[src/rtl/smc_lite_pkg.sv]
// ---------------------------------------------------------------------------
// smc_lite_pkg
// Shared types and defaults for the lite static memory controller.
//   smc_wr_state_e  : write-strobe sequencer phase encoding
//   smc_wr_timing_t : setup / strobe / hold wait-state triple
//   SMC_CNT_W       : default width of a wait-state field (and of the timing struct fields)
//   SMC_LANES       : default number of byte lanes
// ---------------------------------------------------------------------------
package smc_lite_pkg;

  localparam int SMC_CNT_W = 4;
  localparam int SMC_LANES = 4;

  typedef enum logic [1:0] {
    IDLE   = 2'd0,
    SETUP  = 2'd1,
    STROBE = 2'd2,
    HOLD   = 2'd3
  } smc_wr_state_e;

  typedef struct packed {
    logic [SMC_CNT_W-1:0] setup;
    logic [SMC_CNT_W-1:0] pulse;
    logic [SMC_CNT_W-1:0] hold;
  } smc_wr_timing_t;

endpackage

[src/rtl/smc_wr_strobe_ctrl_lite.sv]
// ---------------------------------------------------------------------------
// smc_wr_strobe_ctrl_lite
// Write-strobe sequencer: accepts one write at a time and steps it through
// setup, strobe and hold phases of programmable length, driving the lane
// enables and write strobe consumed by the write-enable gating stage.
//
// Ports
//   sys_clk      in   system clock, rising edge
//   n_sys_reset  in   synchronous active-low reset
//   wr_req       in   write request, accepted when wr_ready is high
//   wr_be        in   byte enables (active-high), sampled at accept
//   cfg_setup    in   setup wait states (0 allowed), sampled at accept
//   cfg_pulse    in   strobe width in cycles (0 behaves as 1), sampled at accept
//   cfg_hold     in   hold wait states (0 allowed), sampled at accept
//   wr_ready     out  high only while idle
//   wr_done      out  one-cycle pulse in the final busy cycle
//   n_r_we       out  lane enables, active-low, asserted for the whole transaction
//   n_r_wr       out  write strobe, active-low, asserted in the strobe phase
//   r_full       out  full-cycle qualifier, high in the strobe phase
//
// CNT_W must equal SMC_CNT_W because the timing fields travel in the shared
// package struct.
// ---------------------------------------------------------------------------
module smc_wr_strobe_ctrl_lite
  import smc_lite_pkg::*;
#(
  parameter int CNT_W = SMC_CNT_W,
  parameter int LANES = SMC_LANES
) (
  input  logic             sys_clk,
  input  logic             n_sys_reset,
  input  logic             wr_req,
  input  logic [LANES-1:0] wr_be,
  input  logic [CNT_W-1:0] cfg_setup,
  input  logic [CNT_W-1:0] cfg_pulse,
  input  logic [CNT_W-1:0] cfg_hold,
  output logic             wr_ready,
  output logic             wr_done,
  output logic [LANES-1:0] n_r_we,
  output logic             n_r_wr,
  output logic             r_full
);

  if (CNT_W != SMC_CNT_W) begin : g_cnt_w_check
    $error("smc_wr_strobe_ctrl_lite: CNT_W must equal SMC_CNT_W");
  end

  // Phase length L is loaded as L-1; callers guarantee L >= 1.
  function automatic logic [CNT_W-1:0] len_m1(input logic [CNT_W-1:0] len);
    return len - CNT_W'(1);
  endfunction

  // Strobe width of 0 is promoted to a single cycle.
  function automatic logic [CNT_W-1:0] pulse_m1(input logic [CNT_W-1:0] pulse);
    return (pulse == '0) ? '0 : pulse - CNT_W'(1);
  endfunction

  smc_wr_state_e    state_q, state_d;
  logic [CNT_W-1:0] cnt_q, cnt_d;
  smc_wr_timing_t   tm_in;
  logic [CNT_W-1:0] pulse_q, hold_q;
  logic [LANES-1:0] be_q;
  logic [LANES-1:0] be_eff;
  logic [CNT_W-1:0] hold_eff;
  logic             accept;

  logic [LANES-1:0] n_we_d, n_we_q;
  logic             n_wr_d, n_wr_q;
  logic             full_d, full_q;
  logic             done_d, done_q;
  logic             ready_q;

  assign tm_in  = '{setup: cfg_setup, pulse: cfg_pulse, hold: cfg_hold};
  assign accept = wr_req && (state_q == IDLE);

  // In the accept cycle the registered copies are not yet loaded, so the
  // output look-ahead uses the live inputs instead.
  assign be_eff   = accept ? wr_be    : be_q;
  assign hold_eff = accept ? cfg_hold : hold_q;

  // ---- stage boundary: next-state / next-output decode ----
  always_comb begin
    state_d = state_q;
    cnt_d   = cnt_q;
    case (state_q)
      IDLE: begin
        if (accept) begin
          if (tm_in.setup != '0) begin
            state_d = SETUP;
            cnt_d   = len_m1(tm_in.setup);
          end else begin
            state_d = STROBE;
            cnt_d   = pulse_m1(tm_in.pulse);
          end
        end
      end
      SETUP: begin
        if (cnt_q == '0) begin
          state_d = STROBE;
          cnt_d   = pulse_m1(pulse_q);
        end else begin
          cnt_d = cnt_q - CNT_W'(1);
        end
      end
      STROBE: begin
        if (cnt_q == '0) begin
          if (hold_q != '0) begin
            state_d = HOLD;
            cnt_d   = len_m1(hold_q);
          end else begin
            state_d = IDLE;
            cnt_d   = '0;
          end
        end else begin
          cnt_d = cnt_q - CNT_W'(1);
        end
      end
      HOLD: begin
        if (cnt_q == '0) begin
          state_d = IDLE;
          cnt_d   = '0;
        end else begin
          cnt_d = cnt_q - CNT_W'(1);
        end
      end
      default: begin
        state_d = IDLE;
        cnt_d   = '0;
      end
    endcase
  end

  // Outputs are decoded from the next state and registered, so every pin
  // comes straight from a flop and cannot glitch into the strobe gating.
  always_comb begin
    n_we_d = (state_d != IDLE) ? ~be_eff : '1;
    n_wr_d = (state_d != STROBE);
    full_d = (state_d == STROBE);
    // Final busy cycle: last count of HOLD, or of STROBE when there is no hold.
    done_d = (cnt_d == '0) &&
             ((state_d == HOLD) || ((state_d == STROBE) && (hold_eff == '0)));
  end

  // ---- stage boundary: control and output registers ----
  always_ff @(posedge sys_clk) begin
    if (!n_sys_reset) begin
      state_q <= IDLE;
      cnt_q   <= '0;
      ready_q <= 1'b1;
      n_we_q  <= '1;
      n_wr_q  <= 1'b1;
      full_q  <= 1'b0;
      done_q  <= 1'b0;
    end else begin
      state_q <= state_d;
      cnt_q   <= cnt_d;
      ready_q <= (state_d == IDLE);
      n_we_q  <= n_we_d;
      n_wr_q  <= n_wr_d;
      full_q  <= full_d;
      done_q  <= done_d;
    end
  end

  // Transaction parameters. Setup is consumed directly into the counter at
  // accept, so only strobe width, hold and lane enables need holding.
  always_ff @(posedge sys_clk) begin
    if (accept) begin
      pulse_q <= tm_in.pulse;
      hold_q  <= tm_in.hold;
      be_q    <= wr_be;
    end
  end

  assign wr_ready = ready_q;
  assign wr_done  = done_q;
  assign n_r_we   = n_we_q;
  assign n_r_wr   = n_wr_q;
  assign r_full   = full_q;

endmodule

[config.mk]
export PLATFORM = ihp-sg13g2
export DESIGN_NAME = smc_wr_strobe_ctrl_lite
export DESIGN_NICKNAME = d
export VERILOG_FILES = /design/src/rtl/smc_lite_pkg.sv /design/src/rtl/smc_wr_strobe_ctrl_lite.sv
export SDC_FILE = /design/constraint.sdc
export NUM_CORES = 1
export LEC_CHECK = 0
export ABC_CLOCK_PERIOD_IN_PS = 2100
export BUFFER_PORTS_ARGS = -buffer_cell sg13g2_buf_2
export CAP_MARGIN = 40
export CORE_UTILIZATION = 50
export DETAILED_ROUTE_END_ITERATION = 7
export GPL_ROUTABILITY_DRIVEN = 0
export GPL_TIMING_DRIVEN = 1
export HOLD_SLACK_MARGIN = 0.03
export PLACE_DENSITY = 0.77
export SETUP_SLACK_MARGIN = 0.1
export SYNTH_ARGS = -nofsm -noshare
export SYNTH_HDL_FRONTEND = slang
export SYNTH_SLANG_ARGS = --single-unit
[constraint.sdc]
create_clock -name sys_clk -period 2.1 [get_ports sys_clk]
set_input_delay 0.105 -clock sys_clk [delete_from_list [all_inputs] [get_ports sys_clk]]
set_output_delay 0.105 -clock sys_clk [all_outputs]
set_load 0.01 [all_outputs]
# Yosys cells after proc, flatten, opt, wreduce, memory -nomap -nowiden
# Index checks and enable logic that the tools add are counted.
[classes]
n_addsub = 5
eq_ne = 6
mux = 18
bitwise_logic = 1
n_reduce_logical = 15
[op_table]
columns = ["op", "n"]
rows = [
  ["2-to-1 mux 4 bit", 10],
  ["logical NOT 4 bit", 5],
  ["subtractor 4 x 1 -> 4 bit (second input constant)", 5],
  ["case mux 4 bit (4 select lines)", 1],
  ["2-to-1 mux 2 bit", 6],
  ["equality test 2 bit (second input constant)", 4],
  ["case mux 2 bit (4 select lines)", 1],
  ["nonzero test 4 bit", 2],
  ["logical NOT 2 bit", 2],
  ["inverter 4 bit", 1],
  ["logical AND 1 bit", 3],
  ["equality test 2 x 1 -> 1 bit (second input constant)", 1],
  ["!= test 2 bit (second input constant)", 1],
  ["AND reduction 2 bit", 1],
  ["nonzero test 2 bit", 1],
  ["logical OR 1 bit", 1],
]
[totals]
ff_bits = 26
in_bits = 19
out_inout_bits = 8
word_cells = 55

# Depth between registers and ports, before layout
# Gate-level depths: netlist of run 1.
[depth]
depth_word = 8
depth_mapped = 8
ltp_nobuf = 6

# Least setup slack after synthesis of run 1
# No wires, ideal clock.
[synth_path]
path_kind = "reg-to-reg"
from = "register state_q[0]"
to = "register done_q (netlist: wr_done)"
setup_time_ns = 0.140
arrival_time_ns = 0.972
required_ns = 1.960
path_slack_ns = 0.988
path_stages_with_launch = 7
path_buffers = 1
synth_period_minus_slack_ns = 1.112
cell_sequence = "dfrbpq_1 -> buf_16 -> nor2_2 -> nand2_2 -> a221oi_1 -> nand4_1 -> nor4_1"
[synth_via]
elab_chain_cells = 8
elab_cells_between_ends = 20
classes_between = "eq/ne: 5; mux: 8; reduce/logical: 7"
[synth_rtl]
columns = ["item", "line_no", "rtl"]
rows = [
  ["from (decl)", "smc_wr_strobe_ctrl_lite.sv:58", "smc_wr_state_e state_q, state_d;"],
  ["from (signal assigned)", "smc_wr_strobe_ctrl_lite.sv:155", "state_q <= state_d;"],
  ["logical NOT 2 bit", "smc_wr_strobe_ctrl_lite.sv:74, smc_wr_strobe_ctrl_lite.sv:85", ""],
  ["logical AND 1 bit", "smc_wr_strobe_ctrl_lite.sv:74", "assign accept = wr_req && (state_q == IDLE);"],
  ["2-to-1 mux 2 bit", "smc_wr_strobe_ctrl_lite.sv:87", "if (accept) begin"],
  ["case mux 2 bit (4 select lines)", "smc_wr_strobe_ctrl_lite.sv:85", "case (state_q)"],
  ["equality test 2 bit", "smc_wr_strobe_ctrl_lite.sv:141", "((state_d == HOLD) || ((state_d == STROBE) && (hold_eff == '0)));"],
  ["logical AND 1 bit", "smc_wr_strobe_ctrl_lite.sv:141", ""],
  ["logical OR 1 bit", "smc_wr_strobe_ctrl_lite.sv:141", ""],
  ["logical AND 1 bit *", "smc_wr_strobe_ctrl_lite.sv:140", "done_d = (cnt_d == '0) &&"],
  ["to (signal assigned)", "smc_wr_strobe_ctrl_lite.sv:161", "done_q <= done_d;"],
  ["to (decl)", "smc_wr_strobe_ctrl_lite.sv:70", "logic done_d, done_q;"],
]
# Every way passes the cells marked *; elsewhere a longest branch is shown, timed or not.
# A chain may end at the register's enable or synchronous reset.

# Worst setup path after layout of run 1
[layout_path]
from = "register hold_q[0]"
to = "register done_q (netlist: wr_done)"
[layout_via]
elab_chain_cells = 8
elab_cells_between_ends = 16
classes_between = "add/sub: 1; eq/ne: 2; mux: 7; reduce/logical: 6"
[layout_rtl]
columns = ["item", "line_no", "rtl"]
rows = [
  ["from (decl)", "smc_wr_strobe_ctrl_lite.sv:61", "logic [CNT_W-1:0] pulse_q, hold_q;"],
  ["from (signal assigned)", "smc_wr_strobe_ctrl_lite.sv:170", "hold_q <= tm_in.hold;"],
  ["branches (longest 7 deep; another with subtractor 4 x 1 -> 4 bit)", "n/a", ""],
  ["logical AND 1 bit *", "smc_wr_strobe_ctrl_lite.sv:140", ""],
]
# Mark *: on every way between the ends.

==> impl_metrics.tcl, run 1 <==
set metrics [dict create \
    outcome "finished, final reports clean" \
    initial_utilization 0.539 \
    port-buffer-count 26 \
    metal4_wirelength_microns 326 \
    synthTopCellsByCount "26 x dfrbpq_1, 16 x o21ai_1, 13 x nand2_1" \
    grt_pass1_vias 1236 \
    tritoncts "done" \
    hold_violations 0 \
    rrSetupSlack_ns 0.79 \
    antenna_found_initial 0 \
    fp.dieW_microns 108 \
    drive_gt1_frac 0.195 \
    root_buffer "buf_4" \
    clk_latency_ns 0.19 \
    synth.largest_area_cell "dfrbpq_1" \
    setup_viol 0 \
    well_tap_count 0 \
    hp-class "in -> reg" \
    path_common_cell "nor4_1" \
    synthFlopType "dfrbpq_1" \
    grt_overflow 0 \
    syn_inst 152 \
    slew_violations 0 \
    seq_area_frac_synth 0.483 \
    ctsResizeCount 0 \
    worstPathRequired_ns 2.14 \
    drtPass1Iterations 4 \
    rows 18 \
    arrival_ns 1.35 \
    synth_area_sq_mm 0.00264 \
    drv_fanout 0 \
    rsz0062_at_grt "false" \
    yosysWarningCount 1 \
    drtIter0Drc 180 \
    p_leak_uw 0.125 \
    relSlewSlack 0.885 \
    grt_pass1_wl_microns 7610 \
    ys_seq_elements 26 \
    synthTopCellsByArea "dfrbpq_1 48%, mux2_1 6.9%, o21ai_1 5.5%, nand2_1 3.6%, a21oi_1 3.1%" \
    grt_usage 0.0591 \
    nNetsFinal 229 \
    routed_via_density 5.86 \
    postCtsSetupRepairBufs 0 \
    clk_pin_slew_ns 0.05 \
    fin_util 0.629 \
    drv_cap 0 \
    io_pins 27 \
    crit_chain "nor4_1, nor2_1, nand3_1, a21o_1, nand4_1, nor4_1" \
    cpPeakStageDelay_ns 0.28 \
    crit_fanout 7 \
    power_density_mw_per_mm2 518 \
    fin_skew_ns 0.00895 \
    crit_slowest_cell "nor4_1" \
    cts_hold_buffers 0 \
    cts_sinks 26 \
    startpoint_type "register" \
    core_area_sq_mm 0.00490 \
    path_class "reg -> reg" \
    metal3_length_microns 1790 \
    area_growth_pct 16.8 \
    routed_wl_microns 4570 \
    tns_ns 0 \
    ir_drop_uv 3030 \
    routedWlPerCell_microns 21.7 \
    clock_path_buffers 2 \
    postRouteAntennaNets 0 \
    h-tree-depth 2 \
    tightest_slew_ns 0.289 \
    die_area_sq_mm 0.0116 \
    cts_inserted_buffers 5 \
    dp_hpwl_microns 3680 \
    die_y_microns 108 \
    n_antenna_cell 0 \
    synth_most_common_cell "dfrbpq_1" \
    grt_start_max_net_pins 9 \
    synth_area_per_cell_sq_um 17.4 \
    yosysTopAreaCellShare 0.483 \
    min_period_over_period 0.623 \
    drc 0 \
    clock.fmax_mhz 765 \
    dr_total_vias 1231 \
    routedLengthmetal2_microns 2420 \
    synth_cell_type_count 34 \
    fin_crit_ns 1.31 \
    cp-end-kind "register" \
]
[area by class of cell]
class                      instances  area [sq um]
fill                             265          1820
sequential                        26          1270
timing repair buffer              30           265
clock buffer                       5          72.6
multi-input combinational        116          1240
tie                               26           189
clock inverter                     2          10.9
inverter                           5          27.2
[sequential cells by signal, indices dropped and copies added (netlist names)]
register and count:
n_r_wr 1, pulse_q 4, cnt_q 4, wr_ready 1, hold_q 4, n_r_we 4
be_q 4, state_q 2, r_full 1, wr_done 1
[worst max-delay path, delay by kind of cell, from the launching register on]
| kind | cells | cell delay [ns] |
|---|---|---|
| simple gates | 5 | 0.81 |
| compound gates | 1 | 0.11 |
| flops | 1 | 0.24 |
[layer usage]
| metal | global-route usage | share of wire | vias up |
|---|---|---|---|
| Metal1 | - | - | 648 |
| Metal2 | 0.154 | 0.53 | 524 |
| Metal3 | 0.0863 | 0.39 | 55 |
| Metal4 | 0.00508 | 0.071 | 4 |
| Metal5 | 0 | 0.0059 | - |
[path summary, 6_finish.rpt]
path	start	end	cells after the start
min	n_sys_reset	cnt_q[1]	2
min reg2reg	be_q[0]	be_q[0]	1
max	hold_q[0]	wr_done	6
max reg2reg	hold_q[0]	wr_done	6
[stage by stage]
step	instance area, sq um	instances	power [uW]	setup slack (ns)	hold WS [ns]
CTS	3080	210	1600	0.821	0.0983
global route	3080	210	1690	0.628	0.0965
finish	3080	210	1600	0.792	0.102
detailed placement	3000	203	1400	0.846	0.306
global placement	3000	203	1390	0.874	0.308
floorplan	2820	177	1290	0.988	0.192
[cells by family (layout without fill, tap and decap cells)]
group | count (synthesis) | after routing | share of synthesized area
AO/OA/AOI/OAI | 33 | 33 | 0.123
multiplexers | 14 | 14 | 0.0990
buffers and inverters | 9 | 42 | 0.0433
flip-flops | 26 | 26 | 0.483
AND/OR/NAND/NOR | 67 | 67 | 0.239
other | 1 | 26 | 0.00275
XOR/XNOR | 2 | 2 | 0.0110
[where the power goes]
part / internal, uW / total (uW) / switching, uW
clock: 90.9 / 195 / 104
sequential: 856 / 934 / 77.6
combinational: 231 / 467 / 237
total: 1180 / 1600 / 418
[placed cells by master (no fill, tap or decap), drive strengths merged]
| master | synthesis | routed |
|---|---|---|
| nand3b | 4 | 4 |
| xnor2 | 1 | 1 |
| or2 | 4 | 4 |
| a21oi | 9 | 9 |
| nor2b | 6 | 6 |
| and4 | 1 | 1 |
| a22oi | 4 | 4 |
| or3 | 2 | 2 |
| nand3 | 2 | 2 |
| and2 | 6 | 6 |
| buf | 4 | 35 |
| a21o | 2 | 2 |
| dfrbpq | 26 | 26 |
| nand4 | 2 | 2 |
| mux2 | 14 | 14 |
| nor4 | 4 | 4 |
| nor2 | 12 | 12 |
| nand2 | 14 | 14 |
| tiehi | 1 | 26 |
| inv | 5 | 7 |
| nand2b | 3 | 3 |
| o21ai | 16 | 16 |
| a221oi | 2 | 2 |
| xor2 | 1 | 1 |
| nor3 | 7 | 7 |
Note: power is estimated with default switching activity, not from simulation.
==> inputs of run 2 (changes only) <==
Settings changed: ABC_CLOCK_PERIOD_IN_PS 2100 to 1300.
Clock period 2.1 ns to 1.3 ns, I/O delays scaled along.
==> impl_metrics.tcl, run 2 (same netlist as run 1, synthesis figures left out) <==
set metrics [dict create \
    outcome "finished, final reports clean" \
    rows 18 \
    io_pins 27 \
    power.total_uw 2740 \
    setup_viol 0 \
    clk_latency_ns 0.20 \
    placedCellCount 207 \
    dp_hpwl_microns 3720 \
    metal4_wirelength_microns 301 \
    metal3_length_microns 2010 \
    drv_fanout 0 \
    worstPathRequired_ns 1.39 \
    clock.fmax_mhz 847 \
    arrival_ns 1.27 \
    grt_usage 0.0603 \
    routed_via_density 5.74 \
    grt_start_max_net_pins 9 \
    cp-end-kind "register" \
    routedLengthmetal2_microns 2630 \
    cts_hold_buffers 0 \
    hp-class "in -> reg" \
    fin_skew_ns 0.00626 \
    cts_inserted_buffers 5 \
    slew_violations 0 \
    n_antenna_cell 0 \
    cts_sinks 26 \
    tns_ns 0 \
    final_cell_mix "26 x tiehi, 26 x buf_2, 22 x dfrbpq_1" \
    p_leak_uw 0.118 \
    nNetsFinal 245 \
    die_area_sq_mm 0.0116 \
    drtPass1Iterations 4 \
    startpoint_type "register" \
    antenna_found_initial 0 \
    root_buffer "buf_4" \
    fp.dieW_microns 108 \
    hold_violations 0 \
    crit_fanout 6 \
    rr_startpoint "hold_q[1]" \
    min_period_over_period 0.908 \
    rrSetupSlack_ns 0.12 \
    drtIter0Drc 109 \
    dr_total_vias 1298 \
    place_area_sq_mm 0.00303 \
    clk_pin_slew_ns 0.05 \
    drc 0 \
    drive_gt1_frac 0.226 \
    fin_area_sq_mm 0.00326 \
    well_tap_count 0 \
    grt_overflow 0 \
    initial_utilization 0.539 \
    h-tree-depth 2 \
    grt_pass1_wl_microns 7430 \
    worstSetupStartpoint "hold_q[1]" \
    rsz0062_at_grt "true" \
    path_class "reg -> reg" \
    core_area_sq_mm 0.00490 \
    die_y_microns 108 \
    instances_no_fill 226 \
    port-buffer-count 26 \
    nFillCells 257 \
    routed_wl_microns 4950 \
    tritoncts "done" \
    drv_cap 0 \
    ir_drop_uv 5960 \
    min_from "cfg_hold[1]" \
    routedWlPerCell_microns 21.9 \
    area_growth_pct 23.4 \
    grt_pass1_vias 1229 \
    clock_path_buffers 2 \
    postRouteAntennaNets 0 \
    power_density_mw_per_mm2 840 \
    relSlewSlack 0.929 \
    tightest_slew_ns 0.179 \
    fin_crit_ns 1.18 \
]
run 2: cell types whose count changed in the layout (fill, tap and decap cells not counted), moves of 2 or more:
| cell | delta |
|---|---|
| buf_1 | +15 |
| dfrbpq_2 | +4 |
| nor4_2 | +2 |
| nor4_1 | -2 |
| dfrbpq_1 | -4 |
run 2: critical path, cell delays in order, from the launching register on:
cell	delay (ns)
dfrbpq_1	0.24
nor4_2	0.19
nor2_1	0.11
nand3_1	0.06
a21o_1	0.11
nand4_1	0.15
buf_1	0.12
and2_1	0.09
run 2: final cells by class:
type                       instances  area [sq um]  share of cell area
sequential                        26          1280               0.393
multi-input combinational        116          1280               0.393
timing repair buffer              46           397               0.122
tie                               26           189              0.0579
clock buffer                       5          72.6              0.0223
inverter                           5          27.2             0.00836
clock inverter                     2          10.9             0.00334
run 2: worst paths after layout:
check	cells past startpoint	to
max	7	cnt_q[1]
max reg2reg	7	cnt_q[1]
min	2	hold_q[1]
min reg2reg	1	be_q[1]
run 2: metal layers:
metal	track usage	share of wire
Metal5	0	0
Metal4	0.00169	0.061
Metal3	0.0892	0.41
Metal2	0.159	0.53
run 2: per-stage QoR:
step                hold WS, ns  setup slack, ns  utilization
floorplan                 0.152            0.188            -
global placement          0.263           0.0802        0.618
detailed placement        0.266           0.0343        0.618
CTS                      0.0507            0.102        0.640
global route             0.0451           0.0310        0.665
finish                   0.0631            0.120        0.665
run 2: power breakdown:
part / switching [uW] / internal [uW] / total, uW
Sequential: 139 / 1390 / 1530
Clock: 170 / 147 / 317
Combinational: 429 / 461 / 890
Total: 738 / 2000 / 2740
run 2: repair_timing:
action,4_1_cts,5_1_grt
setup buffers,2,10
pin swaps,1,10
hold endpoints to repair,0,0
resized for setup,1,10
endpoints found under the setup margin,1,12
